==> src/rtl/mario_kinematics_if.sv <==
// Player motion bundle between the frame controller and the kinematics engine.
// The controller drives the strobe, the pad levels and the camera edge; the engine returns sprite state.
interface mario_kinematics_if #(
  parameter int unsigned X_W  = 11,
  parameter int unsigned Y_W  = 10,
  parameter int unsigned V_W  = 6,
  parameter int unsigned ID_W = 6
);
  logic                   tick;
  logic                   left;
  logic                   right;
  logic                   jump;
  logic [X_W-1:0]         view;
  logic [X_W-1:0]         mario_x;
  logic [Y_W-1:0]         mario_y;
  logic signed [V_W-1:0]  vel_x;
  logic signed [V_W-1:0]  vel_y;
  logic                   grounded;
  logic                   face_left;
  logic [2:0]             state;
  logic [ID_W-1:0]        mario_id;

  modport master (
    output tick, left, right, jump, view,
    input  mario_x, mario_y, vel_x, vel_y, grounded, face_left, state, mario_id
  );

  modport slave (
    input  tick, left, right, jump, view,
    output mario_x, mario_y, vel_x, vel_y, grounded, face_left, state, mario_id
  );
endinterface

==> src/rtl/mario_kinematics.sv <==
// Per-frame player motion: walk/skid/friction, jump/gravity/jump-cut, window clamping and
// sprite selection. Everything advances only on clk edges where tick is high.
module mario_kinematics #(
  parameter int unsigned X_W      = 11,
  parameter int unsigned Y_W      = 10,
  parameter int unsigned V_W      = 6,
  parameter int unsigned ID_W     = 6,
  parameter int unsigned ACCEL    = 1,
  parameter int unsigned MAX_VX   = 4,
  parameter int unsigned GRAVITY  = 1,
  parameter int unsigned JUMP_V   = 12,
  parameter int unsigned JUMP_CUT = 3,
  parameter int unsigned MAX_VY   = 8,
  parameter int unsigned GROUND_Y = 400,
  parameter int unsigned X_START  = 32,
  parameter int unsigned X_MAX    = 2000,
  parameter int unsigned ANIM_DIV = 4,
  parameter int unsigned ID_BASE  = 0
) (
  input logic               clk,
  input logic               rst,
  mario_kinematics_if.slave bus
);
  typedef enum logic [2:0] {
    StIdle = 3'd0, StWalk = 3'd1, StSkid = 3'd2, StRise = 3'd3, StFall = 3'd4
  } state_e;

  typedef logic signed [V_W+1:0] vel_t;
  typedef logic signed [X_W+1:0] xpos_t;
  typedef logic signed [Y_W+1:0] ypos_t;

  localparam int unsigned CntW = (ANIM_DIV > 1) ? $clog2(ANIM_DIV) : 1;

  localparam vel_t      Accel    = vel_t'(ACCEL);
  localparam vel_t      Accel2   = vel_t'(2 * ACCEL);
  localparam vel_t      MaxVx    = vel_t'(MAX_VX);
  localparam vel_t      Gravity  = vel_t'(GRAVITY);
  localparam vel_t      JumpV    = vel_t'(JUMP_V);
  localparam vel_t      JumpCut  = vel_t'(JUMP_CUT);
  localparam vel_t      MaxVy    = vel_t'(MAX_VY);
  localparam vel_t      One      = vel_t'(1);
  localparam xpos_t     XMax     = xpos_t'(X_MAX);
  localparam ypos_t     GroundY  = ypos_t'(GROUND_Y);
  localparam [CntW-1:0] AnimLast = CntW'(ANIM_DIV - 1);

  logic [X_W-1:0]        x_q, x_n;
  logic [Y_W-1:0]        y_q, y_n;
  logic signed [V_W-1:0] vx_q, vy_q;
  logic                  grounded_q, grounded_n;
  logic                  face_q, face_n;
  logic                  jump_prev_q;
  state_e                state_q, state_n;
  logic [ID_W-1:0]       id_q, id_n, off;
  logic [CntW-1:0]       cnt_q, cnt_n;
  logic [1:0]            frame_q, frame_n;

  vel_t  dir, vx, vy, vx_n, vy_n, step;
  xpos_t x_sum, view_s;
  ypos_t y_sum;
  logic  skid, launch, ceiling;

  always_comb begin
    dir = '0;
    if (bus.right && !bus.left) dir = One;
    else if (bus.left && !bus.right) dir = -One;

    // Horizontal: friction / skid on ground, momentum kept in the air.
    vx   = vel_t'(vx_q);
    skid = grounded_q && (dir != '0) && (vx != '0) && (dir[V_W+1] != vx[V_W+1]);
    step = skid ? Accel2 : Accel;
    if (grounded_q && ((dir == '0) || skid)) begin
      if (vx > step)       vx_n = vx - step;
      else if (vx < -step) vx_n = vx + step;
      else                 vx_n = '0;
    end else if (!grounded_q && (dir == '0)) begin
      vx_n = vx;
    end else begin
      vx_n = dir[V_W+1] ? (vx - Accel) : (vx + Accel);
      if (vx_n > MaxVx)       vx_n = MaxVx;
      else if (vx_n < -MaxVx) vx_n = -MaxVx;
    end

    view_s = $signed({2'b00, bus.view});
    x_sum  = $signed({2'b00, x_q}) + xpos_t'(vx_n);
    // Camera edge takes priority, even when it lies beyond the world edge.
    if ((x_sum < view_s) || (view_s > XMax)) begin
      x_n  = bus.view;
      vx_n = '0;
    end else if (x_sum > XMax) begin
      x_n  = X_W'(X_MAX);
      vx_n = '0;
    end else begin
      x_n = x_sum[X_W-1:0];
    end

    launch     = grounded_q && bus.jump && !jump_prev_q;
    vy         = vel_t'(vy_q);
    vy_n       = '0;
    y_n        = y_q;
    y_sum      = '0;
    grounded_n = grounded_q;
    ceiling    = 1'b0;
    if (launch) begin
      vy_n       = -JumpV;
      y_n        = y_q - Y_W'(JUMP_V);
      grounded_n = 1'b0;
    end else if (!grounded_q) begin
      vy_n = (state_q == StRise && !bus.jump && vy < -JumpCut) ? -JumpCut : vy;
      vy_n = vy_n + Gravity;
      if (vy_n > MaxVy) vy_n = MaxVy;
      y_sum = $signed({2'b00, y_q}) + ypos_t'(vy_n);
      if (y_sum >= GroundY) begin
        y_n        = Y_W'(GROUND_Y);
        vy_n       = '0;
        grounded_n = 1'b1;
      end else if (y_sum[Y_W+1]) begin
        y_n     = '0;
        vy_n    = '0;
        ceiling = 1'b1;
      end else begin
        y_n = y_sum[Y_W-1:0];
      end
    end

    if (grounded_n) begin
      if (skid)                             state_n = StSkid;
      else if ((vx_n != '0) || (dir != '0)) state_n = StWalk;
      else                                  state_n = StIdle;
    end else if (launch) begin
      state_n = StRise;
    end else if (ceiling || (state_q == StRise && !vy_n[V_W+1])) begin
      state_n = StFall;
    end else begin
      state_n = state_q;
    end

    face_n = (grounded_q && (dir != '0)) ? dir[V_W+1] : face_q;

    // Walk cycle restarts at its first frame whenever WALK is (re)entered.
    cnt_n   = '0;
    frame_n = '0;
    if (state_n == StWalk && state_q == StWalk) begin
      if (cnt_q == AnimLast) begin
        frame_n = (frame_q == 2'd2) ? 2'd0 : 2'(frame_q + 2'd1);
      end else begin
        cnt_n   = CntW'(cnt_q + 1'b1);
        frame_n = frame_q;
      end
    end

    case (state_n)
      StIdle:  off = '0;
      StWalk:  off = ID_W'(1) + ID_W'(frame_n);
      StSkid:  off = ID_W'(4);
      default: off = ID_W'(5);
    endcase
    id_n = ID_W'(ID_BASE) + off + (face_n ? ID_W'(8) : ID_W'(0));
  end

  always_ff @(posedge clk or posedge rst) begin
    if (rst) begin
      x_q         <= X_W'(X_START);
      y_q         <= Y_W'(GROUND_Y);
      vx_q        <= '0;
      vy_q        <= '0;
      grounded_q  <= 1'b1;
      face_q      <= 1'b0;
      jump_prev_q <= 1'b1;
      state_q     <= StIdle;
      id_q        <= ID_W'(ID_BASE);
      cnt_q       <= '0;
      frame_q     <= '0;
    end else if (bus.tick) begin
      x_q         <= x_n;
      y_q         <= y_n;
      vx_q        <= vx_n[V_W-1:0];
      vy_q        <= vy_n[V_W-1:0];
      grounded_q  <= grounded_n;
      face_q      <= face_n;
      jump_prev_q <= bus.jump;
      state_q     <= state_n;
      id_q        <= id_n;
      cnt_q       <= cnt_n;
      frame_q     <= frame_n;
    end
  end

  assign bus.mario_x   = x_q;
  assign bus.mario_y   = y_q;
  assign bus.vel_x     = vx_q;
  assign bus.vel_y     = vy_q;
  assign bus.grounded  = grounded_q;
  assign bus.face_left = face_q;
  assign bus.state     = state_q;
  assign bus.mario_id  = id_q;
endmodule

==> src/flat_wrapper.sv <==
// flat-port wrapper written by rule: the top's interface ports become plain ports
module mario_kinematics_flat 
#(
  parameter int unsigned X_W      = 11,
  parameter int unsigned Y_W      = 10,
  parameter int unsigned V_W      = 6,
  parameter int unsigned ID_W     = 6,
  parameter int unsigned ACCEL    = 1,
  parameter int unsigned MAX_VX   = 4,
  parameter int unsigned GRAVITY  = 1,
  parameter int unsigned JUMP_V   = 12,
  parameter int unsigned JUMP_CUT = 3,
  parameter int unsigned MAX_VY   = 8,
  parameter int unsigned GROUND_Y = 400,
  parameter int unsigned X_START  = 32,
  parameter int unsigned X_MAX    = 2000,
  parameter int unsigned ANIM_DIV = 4,
  parameter int unsigned ID_BASE  = 0
)
  (clk, rst, bus_tick, bus_left, bus_right, bus_jump, bus_view, bus_mario_x, bus_mario_y, bus_vel_x, bus_vel_y, bus_grounded, bus_face_left, bus_state, bus_mario_id);
  mario_kinematics_if #(.X_W(X_W), .Y_W(Y_W), .V_W(V_W), .ID_W(ID_W)) bus_i ();
  input logic clk;
  input logic rst;
  input wire logic [$bits(bus_i.tick)-1:0] bus_tick;
  input wire logic [$bits(bus_i.left)-1:0] bus_left;
  input wire logic [$bits(bus_i.right)-1:0] bus_right;
  input wire logic [$bits(bus_i.jump)-1:0] bus_jump;
  input wire logic [$bits(bus_i.view)-1:0] bus_view;
  output wire logic [$bits(bus_i.mario_x)-1:0] bus_mario_x;
  output wire logic [$bits(bus_i.mario_y)-1:0] bus_mario_y;
  output wire logic [$bits(bus_i.vel_x)-1:0] bus_vel_x;
  output wire logic [$bits(bus_i.vel_y)-1:0] bus_vel_y;
  output wire logic [$bits(bus_i.grounded)-1:0] bus_grounded;
  output wire logic [$bits(bus_i.face_left)-1:0] bus_face_left;
  output wire logic [$bits(bus_i.state)-1:0] bus_state;
  output wire logic [$bits(bus_i.mario_id)-1:0] bus_mario_id;
  assign bus_i.tick = bus_tick;
  assign bus_i.left = bus_left;
  assign bus_i.right = bus_right;
  assign bus_i.jump = bus_jump;
  assign bus_i.view = bus_view;
  assign bus_mario_x = bus_i.mario_x;
  assign bus_mario_y = bus_i.mario_y;
  assign bus_vel_x = bus_i.vel_x;
  assign bus_vel_y = bus_i.vel_y;
  assign bus_grounded = bus_i.grounded;
  assign bus_face_left = bus_i.face_left;
  assign bus_state = bus_i.state;
  assign bus_mario_id = bus_i.mario_id;
  mario_kinematics #(.X_W(X_W), .Y_W(Y_W), .V_W(V_W), .ID_W(ID_W), .ACCEL(ACCEL), .MAX_VX(MAX_VX), .GRAVITY(GRAVITY), .JUMP_V(JUMP_V), .JUMP_CUT(JUMP_CUT), .MAX_VY(MAX_VY), .GROUND_Y(GROUND_Y), .X_START(X_START), .X_MAX(X_MAX), .ANIM_DIV(ANIM_DIV), .ID_BASE(ID_BASE)) u_core (.clk(clk), .rst(rst), .bus(bus_i));
endmodule
==> config.mk <==
export PLATFORM = ihp-sg13g2
export DESIGN_NAME = mario_kinematics_flat
export DESIGN_NICKNAME = d
export VERILOG_FILES = /design/src/rtl/mario_kinematics_if.sv /design/src/rtl/mario_kinematics.sv /design/src/flat_wrapper.sv
export SDC_FILE = /design/constraint.sdc
export NUM_CORES = 1
export LEC_CHECK = 0
export BUFFER_PORTS_ARGS = -buffer_cell sg13g2_buf_2
export CAP_MARGIN = 15
export CORE_UTILIZATION = 65
export CTS_CLUSTER_DIAMETER = 80
export DETAILED_ROUTE_END_ITERATION = 16
export PLACE_DENSITY = 0.92
export SYNTH_ARGS = -nofsm -noshare
export SYNTH_HDL_FRONTEND = slang
export SYNTH_SLANG_ARGS = --single-unit
==> constraint.sdc <==
create_clock -name clk -period 9 [get_ports clk]
set_input_delay 0 -clock clk [delete_from_list [all_inputs] [get_ports clk]]
set_output_delay 0 -clock clk [all_outputs]
set_load 0.01 [all_outputs]
==> key figures, run 1 <==
STA
  • Tmin final: 4.75 ns
  • Fmax: 0.210 GHz
  • Fin crit share: a little over half
  • Max-fanout violation count: 0
  • Worst-margin pin slew: 0.665 ns
  • Setup tns final: 0 ns
  • Max Slew Vio Count: 0
  • RSZ-0062 raised after global routing: no
  • Setup violations, final: 0
  • Final Hold Viols: 0
  • Slew HR: about 73%
  • Clk_skew: 0.00626 ns

Die
  • Cell Rows: 31
  • Initial core utilization: 66.3%
  • Well Taps: 0
  • Core ar.: 13900 um^2
  • Die Ht: 154 um
  • Io pins: 61
  • Die area: 23800 um^2
  • Die W: 154 um

Power and ir drop
  • Max rail drop VDD: between 2 and 3 mV
  • Lkg Pwr: 0.330 uW
  • P per Cell Area: 162 nW/um^2

Clocking
  • Worst-path clk slew: 0.05 ns
  • Number of clock sinks: 46
  • Post-cts resize count: 0
  • Clk Latency, worst-skew pair: between 0.2 and 0.25 ns
  • TritonCTS clock tree: built
  • Maximum clock insertion buffer count: 2
  • CTS Buf Count: 9
  • H-tree levels: 3
  • CTS Root Cell: buf_4

Worst setup path
  • Critical path peak fanout: 8
  • R2R cell count: 20
  • CP Buf/Inv Count: 4
  • CP cell instances: buf_1 -> buf_1 -> o21ai_1 -> nand3b_1 -> nand2_1 -> o21ai_1 -> and3_1 -> buf_1 -> o21ai_1 -> nand4_1 -> a221oi_1 -> xnor2_1 -> a22oi_1 -> nand4_1 -> o21ai_1 -> a221oi_1 -> nor2_1 -> buf_1 -> nand3_1 -> o21ai_1
  • Crit end category: register
  • Slowest CP cell: a221oi_1
  • CP peak stage delay: between 0.6 and 0.7 ns
  • Worst path required time: between 9 and 10 ns
  • Top Family by Delay on Critical Path: simple AND/OR/NAND/NOR gates
  • Crit-path most repeated cell: o21ai_1
  • Crit Path Category: register to register
  • Worst path arrival time: about 4.8 ns
  • Crit start category: register
  • Crit path depth: 20

Synthesis
  • Top post-synthesis cells by area: dfrbpq_1, o21ai_1, nor2_1, a21oi_1, a221oi_1
  • Synth warnings: 1
  • Cell taking the most area after synthesis: dfrbpq_1
  • Yosys top cell area share: approximately a quarter
  • Mapped Avg Cell Area: about 13 um^2
  • Post-synthesis sequential area ratio: 24.4%
  • #FFs+latches synth: 46
  • Syn Inst Count: ~730
  • Post-Syn Area: 9250 um^2
  • Count leader, synth: o21ai_1
  • Main synth FF type: dfrbpq_1
  • Most instantiated cells after synthesis: o21ai_1, nor2_1, nand2_1
  • Distinct cells, synth: 42

Placement
  • PortBufs: 58
  • Post-DP Area: 9220 um^2
  • Hpwl dp: 16.2 mm
  • GP Congestion: between 0.5 and 0.6
  • Inst Count DP: 775

Layout
  • Layout Cells excl Fill: 789
  • Multi-input combinational cell area: 5830 um^2
  • Sequential Area: ~2300 um^2
  • Post-route cell area: 9410 um^2
  • Layout fillers: 718
  • Share of layout cells above drive strength 1: 11.3%
  • # diodes: 0
  • Final nets: 806
  • Layout area overhead: 1.69%

Global routing
  • Largest net degree at the start of global routing: 9
  • Vias in the first global route: 5409
  • Overflow after GRT: 0
  • Tot GR Track Use: 11.6%
  • First-pass GRT wire length: between 30 and 40 mm
  • Initial antenna violation count: 0

Drt
  • Routed length per instance: 25.7 um
  • DR DRC count: 0
  • Antenna-violating nets left: 0
  • Routed length on Metal4: 1.89 mm
  • Vias/cell: 7.32
  • Metal3 routed WL: 8.85 mm
  • Metal2 wire length: 9.49 mm
  • DRT iter0 DRCs: around 600
  • WL final: 20.3 mm
  • Via count: around 5800
  • First-pass DRT Iterations: 5

Worst hold path
  • Hold Crit Depth: 3
  • Hold crit path type: input port to register

Run status
  • Outcome: finished clean

Run
  • Max cap viols: 0
## final cells by class
| cell class | count | area share, % |
|---|---|---|
| Multi-Input combinational cell | 576 | 61.9 |
| Sequential cell | 46 | 24.0 |
| Timing Repair Buffer | 108 | 9.74 |
| Inverter | 46 | 2.70 |
| Clock buffer | 9 | 1.39 |
| Tie cell | 2 | 0.154 |
| Clock inverter | 2 | 0.116 |
## where the power goes
group	internal, uW	switching, uW
Sequential	387	63.6
Clock	37.5	46.3
Combinational	388	605
Total	813	715
## what timing repair did
action	4_1_cts	5_1_grt
hold endpoints to repair	3	0
setup buffers	0	0
hold buffers	3	0
## through the flow
| stage | power [uW] | util [%] | hold slack (ns) | setup WS (ns) |
|---|---|---|---|---|
| 2_1_floorplan | 1260 | - | 0.0765 | 5.93 |
| 3_5_place_dp | 1420 | 66.1 | 0.159 | 4.48 |
| 6_report | 1530 | 67.4 | 0.0155 | 4.25 |
| 3_3_place_gp | 1370 | 66.1 | 0.156 | 4.81 |
| 5_1_grt | 1640 | 67.4 | 0.00944 | 3.88 |
| 4_1_cts | 1510 | 67.4 | 0.00119 | 4.44 |
## worst reg2reg max path, stage by stage, from the launching register on
cell      delay, ns
dfrbpq_1       0.23
buf_1          0.18
buf_1          0.18
o21ai_1        0.16
nand3b_1       0.36
nand2_1        0.09
o21ai_1        0.09
and3_1         0.13
buf_1          0.15
o21ai_1        0.19
nand4_1        0.35
a221oi_1       0.64
xnor2_1        0.30
a22oi_1        0.15
nand4_1        0.15
o21ai_1        0.07
a221oi_1       0.21
nor2_1         0.27
buf_1          0.23
nand3_1        0.32
o21ai_1        0.15
## sequential cells by signal, indices dropped and copies added, names as in the netlist
register	cells
u_core.bus.mario_x	11
u_core.bus.mario_y	10
u_core.bus.vel_x	6
u_core.bus.vel_y	6
u_core.bus.mario_id	4
u_core.bus.state	3
u_core.cnt_q	2
u_core.frame_q	2
u_core.bus.grounded	1
u_core.jump_prev_q	1
## cell families (layout without fill, tap and decap cells)
| kind of cell | after synthesis | count (layout) | share of synthesized area, % |
|---|---|---|---|
| AOI/OAI and AO/OA | 218 | 218 | 24.6 |
| xor gates and xnor gates | 29 | 29 | 4.55 |
| buffers and inverters | 108 | 165 | 12.6 |
| DFF | 46 | 46 | 24.4 |
| muxes | 12 | 12 | 2.43 |
| other | 1 | 2 | 0.0785 |
| and+or+nand+nor | 317 | 317 | 31.4 |
## path summary, 6_finish.rpt
check,start,endpoint,slack [ns]
setup / recovery,u_core.bus.vel_x[5],u_core.bus.vel_x[1],4.25
hold / removal,bus_left,u_core.bus.mario_id[3],0.02
setup reg to reg,u_core.bus.vel_x[5],u_core.bus.vel_x[1],4.25
hold reg to reg,u_core.bus.mario_id[1],u_core.bus.mario_id[1],0.31
max in group asynchronous,rst,u_core.bus.mario_x[8],8.37
min in group asynchronous,rst,u_core.bus.mario_id[3],0.05
## per-layer routing
metal / up-vias / track usage, % / share of wire, %
Metal5: - / 0.0895 / 0.32
Metal4: 10 / 0.518 / 9.3
Metal3: 413 / 17.4 / 44
Metal2: 2613 / 29.8 / 47
Metal1: 2736 / - / -
## placed cells by master (no fill, tap or decap), types with 15 or more instances in the layout
cell type,count
o21ai_1,93
nor2_1,73
buf_2,58
nand2_1,52
a21oi_1,51
buf_1,47
inv_1,46
dfrbpq_1,46
a221oi_1,31
nand3_1,29
xnor2_1,26
nor3_1,25
a21o_1,22
and2_1,21
nand4_1,17
a22oi_1,17
nor2b_1,15
No activity file was read; power rests on OpenSTA's default activity.
==> run 2: changes to the inputs <==
--- a/config.mk
+++ b/config.mk
@@ -5,12 +5,13 @@
 export SDC_FILE = /design/constraint.sdc
 export NUM_CORES = 1
 export LEC_CHECK = 0
+export ABC_AREA = 1
 export BUFFER_PORTS_ARGS = -buffer_cell sg13g2_buf_2
 export CAP_MARGIN = 15
-export CORE_UTILIZATION = 65
+export CORE_UTILIZATION = 60
 export CTS_CLUSTER_DIAMETER = 80
 export DETAILED_ROUTE_END_ITERATION = 16
-export PLACE_DENSITY = 0.92
+export PLACE_DENSITY = 0.88
 export SYNTH_ARGS = -nofsm -noshare
 export SYNTH_HDL_FRONTEND = slang
 export SYNTH_SLANG_ARGS = --single-unit
==> constraint.sdc (replaced) <==
create_clock -name clk -period 4.7 [get_ports clk]
set_input_delay 0 -clock clk [delete_from_list [all_inputs] [get_ports clk]]
set_output_delay 0 -clock clk [all_outputs]
set_load 0.01 [all_outputs]
==> key figures, run 2 <==
Die
  • Die W: 147 um (-4.9%)
  • Cell Rows: 29 (-6.5%)
  • Well Taps: 0 (unchanged)
  • Die Ht: 147 um (-4.9%)
  • Core ar.: 12200 um^2 (-12%)
  • Die area: 21500 um^2 (-9.5%)
  • Io pins: 61 (unchanged)
  • Initial core utilization: 61.4% (-4.9 points)

Synthesis
  • Main synth FF type: dfrbpq_1
  • Post-synthesis sequential area ratio: 30.1% (+5.7 points)
  • Top post-synthesis cells by area: dfrbpq_1, nand2_1, inv_1, o21ai_1, xnor2_1
  • Yosys top cell area share: 30.1% (+5.7 points)
  • Syn Inst Count: 655 (-10%)
  • Post-Syn Area: 7500 um^2 (-19%)
  • #FFs+latches synth: 46 (unchanged)
  • Mapped Avg Cell Area: 11.4 um^2 (-9.5%)
  • Synth warnings: 1 (unchanged)
  • Most instantiated cells after synthesis: nand2_1, inv_1, nor2_1
  • Distinct cells, synth: 34 (-19%)
  • Count leader, synth: nand2_1
  • Cell taking the most area after synthesis: dfrbpq_1

Layout
  • Layout Cells excl Fill: 735 (-6.8%)
  • Layout area overhead: 10.1%
  • Commonest non-fill, non-tap cell in the layout: nand2_1
  • # diodes: 0 (unchanged)
  • Most frequent cells in the layout: nand2_1, inv_1, nor2_1
  • Post-route cell area: 8260 um^2 (-12%)
  • Flip-flop count of the largest register after layout: 11 (unchanged)
  • Share of layout cells above drive strength 1: 15.9% (+4.6 points)
  • Final nets: 752 (-6.7%)

Drt
  • Vias/cell: 6.12 (-16%)
  • DRT iter0 DRCs: 345 (-42%)
  • Via count: 4496 (-22%)
  • WL final: 15.7 mm (-23%)
  • Routed length per instance: 21.3 um (-17%)
  • DR DRC count: 0 (unchanged)
  • Antenna-violating nets left: 0 (unchanged)
  • First-pass DRT Iterations: 4 (-1)

STA
  • Final Hold Viols: 0 (unchanged)
  • Worst-margin pin slew: 0.319 ns (-0.346 ns)
  • Max Slew Vio Count: 0 (unchanged)
  • Tmin final: 3.92 ns (-0.827 ns)
  • Clk_skew: 0.00967 ns (+0.00341 ns)
  • Setup violations, final: 0 (unchanged)
  • Fmax: 0.255 GHz (+21%)
  • Slew HR: 87.3% (+14 points)
  • Setup tns final: 0 ns (unchanged)
  • RSZ-0062 raised after global routing: no
  • Min Hold Slack: 0.0160 ns (+0.000430 ns)
  • Max-fanout violation count: 0 (unchanged)
  • Fin crit share: 83.5% (+31 points)

Worst setup path
  • Crit Path Category: register to register
  • Crit start category: register
  • Worst path arrival time: 4.03 ns (-0.81 ns)
  • Worst path required time: 4.81 ns (-4.28 ns)
  • Critical path peak fanout: 8 (unchanged)
  • CP peak stage delay: 0.21 ns (-0.43 ns)
  • Crit end category: register
  • Reg2reg start: u_core.bus.vel_x[5]
  • Crit path to: u_core.bus.mario_id[1]
  • Crit path launch: u_core.bus.vel_x[5]
  • FF-to-FF setup slack: 0.78 ns (-3.47 ns)
  • Worst r2r dst: u_core.bus.mario_id[1]
  • Crit-path most repeated cell: nand2_2
  • R2R cell count: 40 (+100%)
  • Slowest CP cell: dfrbpq_1

Clocking
  • Clk Latency, worst-skew pair: 0.23 ns (about the same)
  • CTS Buf Count: 9 (unchanged)
  • Maximum clock insertion buffer count: 2 (unchanged)
  • CTS Root Cell: buf_4
  • Number of clock sinks: 46 (unchanged)
  • H-tree levels: 3 (unchanged)
  • Worst-path clk slew: 0.05 ns (about the same)
  • Post-CTS setup repair buffer count: 0 (unchanged)
  • TritonCTS clock tree: built

Worst hold path
  • Hold path start: bus_jump
  • Hold crit path type: input port to register
  • Hold Crit Depth: 4 (+1)

Placement
  • Hpwl dp: 13.1 mm (-19%)
  • PortBufs: 58 (unchanged)
  • Post-DP Area: 8030 um^2 (-13%)
  • Inst Count DP: 719 (-7.2%)
  • GP Congestion: 0.519 (-0.61%)

Global routing
  • Initial antenna violation count: 0 (unchanged)
  • Tot GR Track Use: 9.98% (-1.6 points)
  • Largest net degree at the start of global routing: 9 (unchanged)
  • Vias in the first global route: 4157 (-23%)
  • Overflow after GRT: 0 (unchanged)
  • First-pass GRT wire length: 25.3 mm (-24%)

Run
  • Max cap viols: 0 (unchanged)

Run status
  • Outcome: finished clean
run 2: cell types whose count changed after synthesis, sizes merged, moves of 19 or more:
cell,delta
a221oi,-25
and2,-19
buf,-44
inv,+53
nand2,+111
o21ai,-39
run 2: worst min path at each step:
stage,endpoint,slack (ns)
final,u_core.jump_prev_q,0.02
after global placement,u_core.bus.mario_x[1],0.24
after detailed placement,u_core.bus.mario_x[0],0.24
after CTS,u_core.jump_prev_q,0.003
after floorplan,u_core.jump_prev_q,0.14
after global routing,u_core.jump_prev_q,0.01
run 2: what timing repair did:
item                                   CTS  global route
hold buffers                             5             0
resized for setup                        0             0
endpoints found under the hold margin    5             0
setup endpoints to repair                0             0
run 2: worst max-delay path, delay by kind of cell (launching register included):
| kind | cells | cell delay, ns |
|---|---|---|
| compound gates | 5 | 0.54 |
| xor+xnor | 3 | 0.58 |
| buf+inv | 3 | 0.29 |
| flops | 1 | 0.21 |
| simple gates | 29 | 2.19 |
run 2: cell families after synthesis:
group | Yosys count | share of synthesized area [%]
XOR/XNOR | 37 | 7.16
flip-flops | 46 | 30.1
buffers and inverters | 117 | 9.53
AO/OA/AOI/OAI | 119 | 15.6
other | 1 | 0.0968
AND/OR/NAND/NOR | 334 | 37.4
multiplexers | 1 | 0.242
run 2: cell type report:
cell class | count | area [um^2]
tie cells | 2 | 14.5
flip-flops and latches | 46 | 2250
clock buffers | 9 | 131
clock inverters | 2 | 10.9
fillers | 662 | 3950
repair buffers | 86 | 775
inverters | 99 | 550
multi-input cells | 491 | 4520
run 2: routing by layer:
layer,GRT usage [%],wire (um),vias up
Metal1,-,-,2293
Metal3,13.9,6270,198
Metal2,27.5,8410,2003
Metal4,0.257,969,2
Metal5,0,3,-
run 2: per-stage QoR:
stage | util, % | setup WS (ns)
6_report | 67.6 | 0.776
5_1_grt | 67.6 | 0.330
4_1_cts | 67.6 | 0.838
3_5_place_dp | 65.8 | 0.872
3_3_place_gp | 65.8 | 1.06
2_1_floorplan | - | 1.61
Power of run 2 is not shown: default switching activity piles up to over one toggle a cycle in this logic, so the estimate is an artifact.
==> run 3: changes to the inputs <==
==> constraint.sdc (replaced) <==
create_clock -name clk -period 3.8 [get_ports clk]
set_input_delay 0 -clock clk [delete_from_list [all_inputs] [get_ports clk]]
set_output_delay 0 -clock clk [all_outputs]
set_load 0.01 [all_outputs]
==> key figures, run 3 (synthesis gave the netlist of run 2 again) <==
Die
  • Die Ht: 147 um (unchanged)
  • Die W: 147 um (unchanged)
  • Die area: 21500 um^2 (unchanged)
  • Initial core utilization: 61.4% (unchanged)
  • Well Taps: 0 (unchanged)
  • Io pins: 61 (unchanged)
  • Core ar.: 12200 um^2 (unchanged)
  • Cell Rows: 29 (unchanged)

Placement
  • Inst Count DP: 718 (-0.14%)
  • Hpwl dp: 13.1 mm (about the same)
  • GP Congestion: 0.510 (-1.7%)
  • PortBufs: 58 (unchanged)

Drt
  • DR DRC count: 0 (unchanged)
  • First-pass DRT Iterations: 5 (+1)
  • Vias/cell: 6.25 (+2.2%)
  • Routed length per instance: 22.2 um (+4.4%)
  • Antenna-violating nets left: 0 (unchanged)
  • WL final: 17.3 mm (+11%)
  • DRT iter0 DRCs: 520 (+51%)
  • Via count: 4863 (+8.2%)

Layout
  • Final nets: 795 (+5.7%)
  • Layout fillers: 641 (-3.2%)
  • Most frequent cells in the layout: nand2_1, inv_1, buf_1
  • Layout area overhead: 15.5%
  • Share of layout cells above drive strength 1: 19.2% (+3.2 points)
  • Multi-input combinational cell area: 4600 um^2 (+1.6%)
  • Sequential Area: 2260 um^2 (+0.48%)
  • Layout Cells excl Fill: 778 (+5.9%)
  • # diodes: 0 (unchanged)
  • Commonest non-fill, non-tap cell in the layout: nand2_1
  • Flip-flop count of the largest register after layout: 11 (unchanged)

STA
  • Tmin final: 3.69 ns (-0.237 ns)
  • Setup violations, final: 0 (unchanged)
  • Fmax: 0.271 GHz (+6.4%)
  • Slew HR: 87.5% (+0.20 points)
  • Final Hold Viols: 0 (unchanged)
  • Fin crit share: 97.0% (+14 points)
  • Max-fanout violation count: 0 (unchanged)
  • Max Slew Vio Count: 0 (unchanged)
  • Clk_skew: 0.00694 ns (-0.00273 ns)
  • Worst-margin pin slew: 0.314 ns (-0.00507 ns)

Global routing
  • Largest net degree at the start of global routing: 9 (unchanged)
  • Vias in the first global route: 4323 (+4.0%)
  • Overflow after GRT: 0 (unchanged)
  • First-pass GRT wire length: 26.0 mm (+2.9%)
  • Tot GR Track Use: 10.2% (+0.20 points)
  • Initial antenna violation count: 0 (unchanged)

Run status
  • Outcome: finished clean

Clocking
  • CTS Root Cell: buf_4
  • CTS Buf Count: 9 (unchanged)
  • Maximum clock insertion buffer count: 2 (unchanged)
  • Clk Latency, worst-skew pair: 0.23 ns (about the same)
  • Number of clock sinks: 46 (unchanged)
  • Worst-path clk slew: 0.05 ns (about the same)
  • TritonCTS clock tree: built
  • H-tree levels: 3 (unchanged)

Worst setup path
  • Crit path depth: 41 (+2.5%)
  • Crit-path most repeated cell: nand2_2
  • Critical path peak fanout: 5 (-3)
  • Slowest CP cell: dfrbpq_1
  • Crit end category: register
  • CP Buf/Inv Count: 3 (unchanged)
  • Top Family by Delay on Critical Path: simple AND/OR/NAND/NOR gates
  • Worst path required time: 3.91 ns (-0.90 ns)
  • R2R cell count: 41 (+2.5%)
  • Crit start category: register
  • CP peak stage delay: 0.20 ns (about the same)
  • Worst path arrival time: 3.80 ns (-0.23 ns)
  • Crit Path Category: register to register

Worst hold path
  • Hold Crit Depth: 4 (unchanged)
  • Hold crit path type: input port to register

Run
  • Max cap viols: 0 (unchanged)
-- run 3: cell types whose count changed in the layout (fill, tap and decap cells not counted), moves of 3 or more --
cell and change:
buf_1 +42, nand2_1 -11, nand2_2 +11, dfrbpq_1 -6, dfrbpq_2 +6, inv_1 -4, nor2_1 -3, nor2_2 +3
-- run 3: cell type report --
class,count,share of cell area (%)
Multi-Input combinational cell,491,53.1
Sequential cell,46,26.1
Timing Repair Buffer,129,12.5
Inverter,99,6.52
Clock buffer,9,1.51
Tie cell,2,0.168
Clock inverter,2,0.126
-- run 3: worst reg2reg max path: cells and delay by family (launching register included) --
| family | cells | stage delay (ns) |
|---|---|---|
| simple gates | 33 | 2.55 |
| xor+xnor | 3 | 0.39 |
| compound gates | 2 | 0.23 |
| flops | 1 | 0.20 |
| buf+inv | 3 | 0.18 |
-- run 3: per-layer routing --
metal   part of all wire [%]  wire length (um)  global-route usage [%]
Metal5                  0.22                38                       0
Metal4                   8.3              1440                   0.193
Metal2                    53              9120                    27.4
Metal3                    39              6700                    14.7
-- run 3: metrics by stage --
stage                     setup WS [ns]  hold slack, ns  utilization, %  TNS, ns  cell area, um^2
after floorplan                   0.706           0.138               -        0             7510
after global placement            0.229           0.208            65.8        0             8030
after detailed placement         0.0650           0.215            65.8        0             8030
after CTS                        0.0403       0.0000890            67.2        0             8200
after global routing             -0.172          0.0264            70.9    -1.51             8660
final                             0.113          0.0276            70.9        0             8660
-- run 3: what timing repair did --
action                                 4_1_cts  5_1_grt
setup endpoints to repair                    0       22
endpoints found under the hold margin        4        1
gates resized for setup                      0       31
hold buffers                                 2        1
setup buffers                                0       46
-- run 3: path summary, 6_finish.rpt --
path | start | to | slack [ns]
worst min register to register | u_core.bus.mario_id[1] | u_core.bus.mario_id[1] | 0.31
worst min-delay path | bus_jump | u_core.jump_prev_q | 0.03
min in group asynchronous | rst | u_core.bus.mario_y[4] | 0.15
max in group asynchronous | rst | u_core.bus.mario_id[0] | 2.91
worst max-delay path | u_core.bus.vel_y[0] | u_core.bus.mario_id[1] | 0.11
worst max register to register | u_core.bus.vel_y[0] | u_core.bus.mario_id[1] | 0.11
Power of run 3 is left out for the same reason.
